<file path="config.mk">
export PLATFORM = asap7
export DESIGN_NAME = fetch_unit
export DESIGN_NICKNAME = d
export VERILOG_FILES = /design/src/rtl/fetch_unit.sv
export SDC_FILE = /design/constraint.sdc
export NUM_CORES = 1
export LEC_CHECK = 0
export BUFFER_PORTS_ARGS = -buffer_cell BUFx4_ASAP7_75t_R
export CORE_MARGIN = 1
export CORE_UTILIZATION = 35
export CORNER = TC
export CTS_BUF_LIST = BUFx8_ASAP7_75t_R
export CTS_CLUSTER_DIAMETER = 10
export DETAILED_ROUTE_END_ITERATION = 7
export HOLD_SLACK_MARGIN = 5.0
export PLACE_DENSITY = 0.63
export RECOVER_POWER = 100
export SLEW_MARGIN = 40
export SYNTH_ARGS = -nofsm -noshare
export SYNTH_HDL_FRONTEND = slang
export SYNTH_SLANG_ARGS = --single-unit
</file>
<file path="constraint.sdc">
# times in ps, capacitances in fF
create_clock -name clk -period 590 [get_ports clk]
set_input_delay 118 -clock clk [delete_from_list [all_inputs] [get_ports clk]]
set_output_delay 118 -clock clk [all_outputs]
set_load 0.5 [all_outputs]
</file>
<file path="src/rtl/fetch_unit.sv">
// fetch_unit: multicycle instruction fetch stage with PC, memory handshake and retire counter
module fetch_unit #(
    parameter logic [31:0] RESET_PC = 32'h0000_0000
) (
    input  logic        clk,
    input  logic        reset,
    output logic        imem_req,
    output logic [31:0] imem_addr,
    input  logic        imem_ready,
    input  logic [31:0] imem_rdata,
    output logic [31:0] instr,
    output logic [5:0]  op,
    output logic        instr_valid,
    output logic [31:0] pc,
    output logic [31:0] pcplus4,
    input  logic        jump,
    input  logic        pcsrc,
    input  logic        retire,
    output logic [31:0] icount
);
    typedef enum logic {FETCH, EXEC} state_t;
    state_t state;
    logic [31:0] nextpc;
    assign imem_addr = pc;
    assign pcplus4   = pc + 32'd4;
    assign op        = instr[31:26];
    assign imem_req  = (state == FETCH) & ~reset;
    // next pc: jump beats taken branch, otherwise sequential
    always_comb begin
        nextpc = jump  ? {pcplus4[31:28], instr[25:0], 2'b00} :
                 pcsrc ? pcplus4 + {{14{instr[15]}}, instr[15:0], 2'b00} : pcplus4;
    end
    // fetch/exec sequencing: accept one word per request, advance pc on retire
    always_ff @(posedge clk or posedge reset) begin
        if (reset) begin
            state       <= FETCH;
            instr_valid <= 1'b0;
            pc          <= RESET_PC;
            instr       <= 32'h0;
            icount      <= 32'h0;
        end else if (state == FETCH) begin
            if (imem_ready) begin
                instr       <= imem_rdata;
                instr_valid <= 1'b1;
                state       <= EXEC;
            end
        end else if (retire) begin
            pc          <= nextpc;
            icount      <= icount + 32'd1;
            instr_valid <= 1'b0;
            state       <= FETCH;
        end
    end
endmodule

</file>
# Yosys cells after proc, flatten, opt, wreduce, memory -nomap -nowiden
# Index checks and enable logic that the tools add are counted.
[totals]
out_inout_bits = 168
register_bits = 98
inputBits = 38
wordCells = 24
latchBits = 0
ram_bits = 0
mem_bits_ro = 0
mem_count = 0
[op_classes]
n_mux = 8
n_lt_le_gt_ge = 0
n_mul = 0
reduce_logical = 4
bitwise = 3
n_div = 0
shift = 0
n_eq_ne = 1
addsub = 3
[ops]
columns = ["cell", "count"]
rows = [
  ["$mux W32", 2],
  ["$add A32 B1 Y32 const B", 1],
  ["$add A32 B3 Y32 const B", 1],
  ["$add A32 B32 Y32", 1],
  ["$mux W1", 6],
  ["$reduce_and A2 Y1", 3],
  ["$ne A2 B2 Y1 const B", 1],
  ["$not A1 Y1", 2],
  ["$reduce_bool A2 Y1", 1],
  ["$and A1 B1 Y1", 1],
]

# Logic depth before layout (Yosys ltp)
# Gate-level depths: netlist of the first run.
[logic_depth]
ltp_word = 4
ltp_mapped = 16
mapped_depth_nobuf = 14

# Least setup slack after synthesis of the first run
# OpenSTA, ideal clock, no wires.
[synth_path]
kind = "input to output"
startpoint = "input port reset"
endpoint = "output port imem_req"
cell_stages = 2
n_path_buf = 0
path_slack_ps = -2.8
t_arrival_ps = 474.8
required_ps = 472.0
path_cell_list = "INVx1 -> AND2x2"
[synth_between]
elab_chain_cells = 2
[synth_lines]
columns = ["item", "line_no", "source"]
rows = [
  ["start: declaration", "6", "input logic reset,"],
  ["$not A1 Y1", "27", "assign imem_req = (state == FETCH) & ~reset;"],
  ["$and A1 B1 Y1", "27", ""],
  ["end: declaration", "7", "output logic imem_req,"],
]
# Every way passes these cells.

# Worst setup path after layout of the first run
[layout_path]
startpoint = "register pc[2], in the netlist imem_addr[2]"
endpoint = "output port pcplus4[31]"
[layout_between]
elab_chain_cells = 1
[layout_lines]
columns = ["item", "line_no", "source"]
rows = [
  ["start: declaration", "14", "output logic [31:0] pc,"],
  ["start signal: assignment", "48", "pc <= nextpc;"],
  ["$add A32 B3 Y32", "25", "assign pcplus4 = pc + 32'd4;"],
  ["end: declaration", "15", "output logic [31:0] pcplus4,"],
]
# Every way passes these cells.

==> metrics.cfg, run 1 <==
[clocking]
cts_max_path_buffers=2
clkLatencyLatePin_ps=61
clkSinkCount=96
cts_tree=built
clock-root-buffer=BUFx8
clk_pin_slew_ps=21
cts_made_buffers=9
htreeDepth=3
ctsHoldBuffers=0

[yosys]
ys_warn_count=1
netlist_area_um2=122
syn_inst=973
ys_types=45
ys_seq_elements=96
ys_seq_area_share_pct=29.7
syn_area_per_cell_um2=0.126

[run]
maxCapViolCount=0

[die]
rows=68
die_w_um=20.7
start_util_pct=35.8
dieArea_um2=429
core_um2=342
num_io_pins=206
fp.dieH_um=20.7

[power]
leakage_nw=114
irDropWorstVdd_mv=2.44
power_mw=1.46
p_per_area_nw_per_um2=9830

[grt]
grt_use_total_pct=9.19
grt_pass1_vias=8983
grt_pass1_wl_um=4980
grt.overflow.total=0
grt_max_degree=52

[drt]
remaining_drc_errors=0
routed_wl_um=3290
drt_iter0_drc=212
wl_per_cell_um=2.43
drt_first_pass_iters=4
vias=9782
vias_per_cell=7.24
ant_nets=0

[run_status]
violations=slew limit
status=finished with violations

[layout]
final_cell_mix=BUFx4 (198), INVx1 (127), DFFASRHQNx1 (96), TIEHIx1 (96), XNOR2x2 (70)
drive_gt1_share_pct=40.3
finalNonFillerCells=1351
layout_commonest_cell=BUFx4
fin_util_pct=43.5
layout.nets=1250
area_growth_pct=21.6
antenna_cells=0

[sta]
rsz0062_at_grt=no
tns_ps=0
period_needed_ps=574
relSlewSlack_pct=-37.6
drv_slew=48
tightest_slew_ps=440
fmax_mhz=1740
post-route-period-util_pct=97.3
fin_ws_ps=15.8
setup_viol=0
hold_viol_final=0
skew_ps=5.49

[critical_path]
cp_max_fo=10
crit_required_ps=472
crit_type=register to output port
worstSetupEndpointType=output port
r2r_cells=14
start_kind=register
arrival_ps=456

[place]
port_buffers=199
gp_congestion=0.580
place_ws_ps=37.3
placedCellCount=1331
hpwlAfterDp_um=2470

[min_path]
hold_depth=1
hold_class=register to register

## per-layer routing
| metal | wire length [µm] | track usage, % | part of all wire (%) | vias up |
|---|---|---|---|---|
| M1 | - | - | - | 3626 |
| M2 | 1290 | 21.5 | 39 | 5380 |
| M3 | 1520 | 17.7 | 46 | 654 |
| M4 | 378 | 3.54 | 11 | 122 |
| M5 | 94 | 2.26 | 2.9 | 0 |
| M6 | 0 | 0 | 0 | 0 |
| M7 | 0 | 0 | 0 | - |
## worst max-delay path: stages (launching register included)
cell and delay (ps):
DFFASRHQNx1 79, OR5x2 82, NOR3x2 41, NAND3x1 25, OR3x1 42, OR2x2 30
OR3x1 31, XNOR2x2 34, BUFx4 26
## kinds of logic (layout without fill, tap and decap cells)
group                      after synthesis  after routing  synth area share, %
adders and majority gates                9              9                 1.08
AOI/OAI and AO/OA                      228            228                 22.3
other                                    2            102               0.0715
and+or+nand+nor                        332            332                 25.6
buffers and inverters                  226            368                 10.7
DFF                                     96             96                 29.7
xor gates and xnor gates                80             80                 10.5
## where the power goes
group | internal (mW) | total, mW | leakage, nW | switching [mW]
sequential | 0.236 | 0.305 | 17.1 | 0.0690
clock | 0.0613 | 0.146 | 3.23 | 0.0851
combinational | 0.548 | 1.01 | 94.2 | 0.464
total | 0.846 | 1.46 | 114 | 0.618
## cell usage after synthesis (all sizes together)
| cell | instances | share of area, % |
|---|---|---|
| INV | 127 | 4.5 |
| BUF | 99 | 6.2 |
| DFFASRHQN | 96 | 30 |
| XNOR2 | 73 | 9.6 |
| NAND2 | 67 | 4.8 |
| OR3 | 61 | 4.4 |
| OA21 | 58 | 4.8 |
| AO21 | 56 | 4.0 |
| AND2 | 41 | 2.9 |
| AND3 | 38 | 2.7 |
| NOR2 | 32 | 2.3 |
| OR2 | 25 | 1.8 |
| OR4 | 20 | 1.7 |
| OA211 | 19 | 1.8 |
| OAI21 | 19 | 1.8 |
| AOI21 | 18 | 1.7 |
| AND4 | 17 | 1.4 |
| AO221 | 16 | 1.9 |
| NOR3 | 10 | 1.3 |
| OR5 | 10 | 0.95 |
| AOI211 | 9 | 1.3 |
| AO211 | 8 | 1.5 |
| MAJ | 7 | 0.75 |
| XOR2 | 7 | 0.92 |
| NAND3 | 6 | 0.79 |
| OA31 | 6 | 1.1 |
| AND5 | 5 | 0.48 |
| AO32 | 5 | 0.48 |
| AO22 | 4 | 0.43 |
| AOI22 | 4 | 0.48 |
| AO31 | 2 | 0.38 |
| AOI221 | 2 | 0.33 |
| FA | 2 | 0.33 |
| OA22 | 1 | 0.12 |
| OAI22 | 1 | 0.12 |
| TIEHI | 1 | 0.036 |
| TIELO | 1 | 0.036 |
## final timing paths
kind / from / end / slack, ps
max: imem_addr[2] / pcplus4[31] / 16
min: instr_valid / instr_valid / 62
max reg2reg: imem_addr[2] / imem_addr[21] / 33
min reg2reg: instr_valid / instr_valid / 62
max in group asynchronous: reset / icount[20] / 179
min in group asynchronous: reset / icount[31] / 176
## layout make-up
cell class / instances / area, µm²
inverter: 127 / 5.55
fill: 1767 / 193
timing repair buffer: 225 / 22.3
sequential: 96 / 36.4
clock inverter: 7 / 1.63
tap: 136 / 3.97
multi-input combinational: 649 / 73.0
clock buffer: 9 / 1.57
tie: 102 / 4.46
## sequential cells by signal, indices dropped and copies added (netlist names)
signal / cells
icount: 32
instr: 32
imem_addr: 30
instr_valid: 1
state: 1
## per-stage QoR
stage	hold WS, ps	cell area (µm²)
floorplan	56.6	127
detailed placement	61.2	146
CTS	61.8	149
global placement	61.6	146
global route	64.4	149
finish	61.6	149
## timing repair
action / CTS / global route
pin swaps: 0 / 1
setup endpoints to repair: 3 / 1
cloned: 0 / 0
gates resized for setup: 2 / 0
setup buffers: 0 / 4
No activity file was read; power rests on OpenSTA's default activity.
==> run 2, diff against run 1 <==
--- a/config.mk
+++ b/config.mk
@@ -6,6 +6,7 @@
 export NUM_CORES = 1
 export LEC_CHECK = 0
 export BUFFER_PORTS_ARGS = -buffer_cell BUFx4_ASAP7_75t_R
+export CORE_ASPECT_RATIO = 1.25
 export CORE_MARGIN = 1
 export CORE_UTILIZATION = 35
 export CORNER = TC
==> metrics.cfg, run 2 (synthesized netlist as in run 1, its figures left out) <==
[sta]
fmax_mhz=1750  ; +0.58%
tightest_slew_ps=369  ; -71.6 ps
period_needed_ps=571  ; -3.33 ps
post-route-period-util_pct=96.8  ; -0.56 points
relSlewSlack_pct=-15.2  ; +22 points
setup_viol=0  ; unchanged
hold_viol_final=0  ; unchanged
fin_ws_ps=19.1  ; +3.33 ps
rsz0062_at_grt=no
drv_slew=40  ; -17%
skew_ps=3.77  ; -1.72 ps
holdWs_ps=59.8  ; -1.80 ps
tns_ps=0  ; unchanged

[die]
rows=77  ; +13%
num_io_pins=206  ; unchanged
fp.dieH_um=22.9  ; +11%
core_um2=347  ; +1.4%
start_util_pct=35.3  ; -0.50 points
die_w_um=18.7  ; -9.5%
dieArea_um2=429  ; +0.11%

[layout]
layout_commonest_cell=BUFx4
finalNonFillerCells=1375  ; +1.8%
antenna_cells=0  ; unchanged
fin_area_um2=149  ; +0.23%
final_cell_mix=BUFx4 (198), INVx1 (127), DFFASRHQNx1 (96), TIEHIx1 (96), XNOR2x2 (70)
layout.nets=1256  ; +0.48%
drive_gt1_share_pct=40.7  ; +0.38 points
area_growth_pct=21.9

[place]
placedCellCount=1351  ; +1.5%
hpwlAfterDp_um=2490  ; +0.88%
place_ws_ps=9.58  ; -27.7 ps
gp_congestion=0.582  ; +0.43%
placedInstanceArea_um2=147  ; +0.74%
port_buffers=199  ; unchanged

[drt]
vias_per_cell=7.10  ; -2.0%
drt_first_pass_iters=4  ; unchanged
wl_m4_um=369  ; -2.4%
routed_wl_um=3240  ; -1.4%
drt_iter0_drc=216  ; +1.9%
highest_layer=M5
remaining_drc_errors=0  ; unchanged
wl_m3_um=1650  ; +8.8%
drt-m2-wl_um=1140  ; -12%
vias=9758  ; -0.25%
wl_per_cell_um=2.36  ; -3.1%
ant_nets=0  ; unchanged

[power]
p_per_area_nw_per_um2=9800  ; -0.31%
leakage_nw=115  ; +0.57%
irDropWorstVdd_mv=3.49  ; +43%

[grt]
grt_pass1_wl_um=4860  ; -2.4%
grt_use_total_pct=9.03  ; -0.16 points
grt.overflow.total=0  ; unchanged
grt_pass1_vias=8928  ; -0.61%
grt_max_degree=42  ; -19%

[min_path]
hold_depth=1  ; unchanged
min_from=instr_valid
min_to=instr_valid
hold_class=register to register

[critical_path]
r2r_cells=14  ; unchanged
critPathMaxStageDelay_ps=78  ; -5 ps
crit_top_cell=OR4x1
start_kind=register
reg2reg_slack_ps=19  ; -14 ps
reg2reg_from=imem_addr[2]
worstSetupEndpointType=register
crit_chain=BUFx6f, OR5x2, BUFx2, OA31x2, OR2x2, INVx1, XNOR2x2, AO32x1, OR4x1, AO21x1, NAND2x2, OA211x2, OR4x1, AND3x1
regToRegEndpoint=imem_addr[28]
crit_required_ps=630  ; +158 ps
crit_type=register to register
arrival_ps=611  ; +155 ps
cp_max_fo=7  ; -3
critPathSlowestCell=DFFASRHQNx1

[run_status]
status=finished with violations
violations=slew limit

[clocking]
clock-root-buffer=BUFx8
clk_pin_slew_ps=19  ; -2 ps
clkSinkCount=96  ; unchanged
cts_made_buffers=9  ; unchanged
clkLatencyLatePin_ps=58  ; -3 ps
htreeDepth=3  ; unchanged
cts_tree=built
ctsHoldBuffers=0  ; unchanged
cts_max_path_buffers=2  ; unchanged

[run]
maxCapViolCount=0  ; unchanged

[run 2: through the flow]
stage                     total power, mW  utilization [%]
after floorplan                      1.07                -
after global placement               1.32             42.1
after detailed placement             1.32             42.3
after CTS                            1.47             43.0
after global routing                 1.52             43.0
final                                1.46             43.0
[run 2: metal layers]
layer	global-route usage (%)	vias up
M1	-	3636
M2	19.1	5422
M3	19.0	599
M4	3.64	101
M5	2.28	0
M6	0	0
M7	0	-
[run 2: final cells by class]
type,count,area (µm²)
clock buffer,11,1.92
clock inverter,5,0.481
fill,1834,198
inverter,127,5.55
multi-input combinational,649,73.1
sequential,96,36.4
tap,154,4.49
tie,102,4.46
timing repair buffer,231,22.8
[run 2: worst max path at each step]
stage	start	endpoint	slack, ps	depth (start not counted)
after floorplan	imem_addr[2]	imem_addr[21]	30	15
after global placement	imem_addr[3]	imem_addr[21]	17	14
after detailed placement	imem_addr[2]	imem_addr[21]	10	14
after CTS	imem_addr[2]	imem_addr[21]	4	14
after global routing	imem_addr[2]	pcplus4[31]	3	9
final	imem_addr[2]	imem_addr[28]	19	14
[run 2: where the power goes]
| group | switching [mW] | internal [mW] |
|---|---|---|
| Sequential | 0.0710 | 0.236 |
| Clock | 0.0769 | 0.0682 |
| Combinational | 0.459 | 0.551 |
| Total | 0.607 | 0.856 |
[run 2: what timing repair did]
action | CTS | global route
pin swaps | 1 | 3
resized for setup | 2 | 1
endpoints found under the setup margin | 4 | 8
setup buffers | 1 | 7
[run 2: worst max-delay path: cells and delay by family (launching register included)]
family | cells | cell delay, ps
xor+xnor | 1 | 46
compound gates | 4 | 133
simple gates | 6 | 205
buf+inv | 3 | 87
flops | 1 | 78
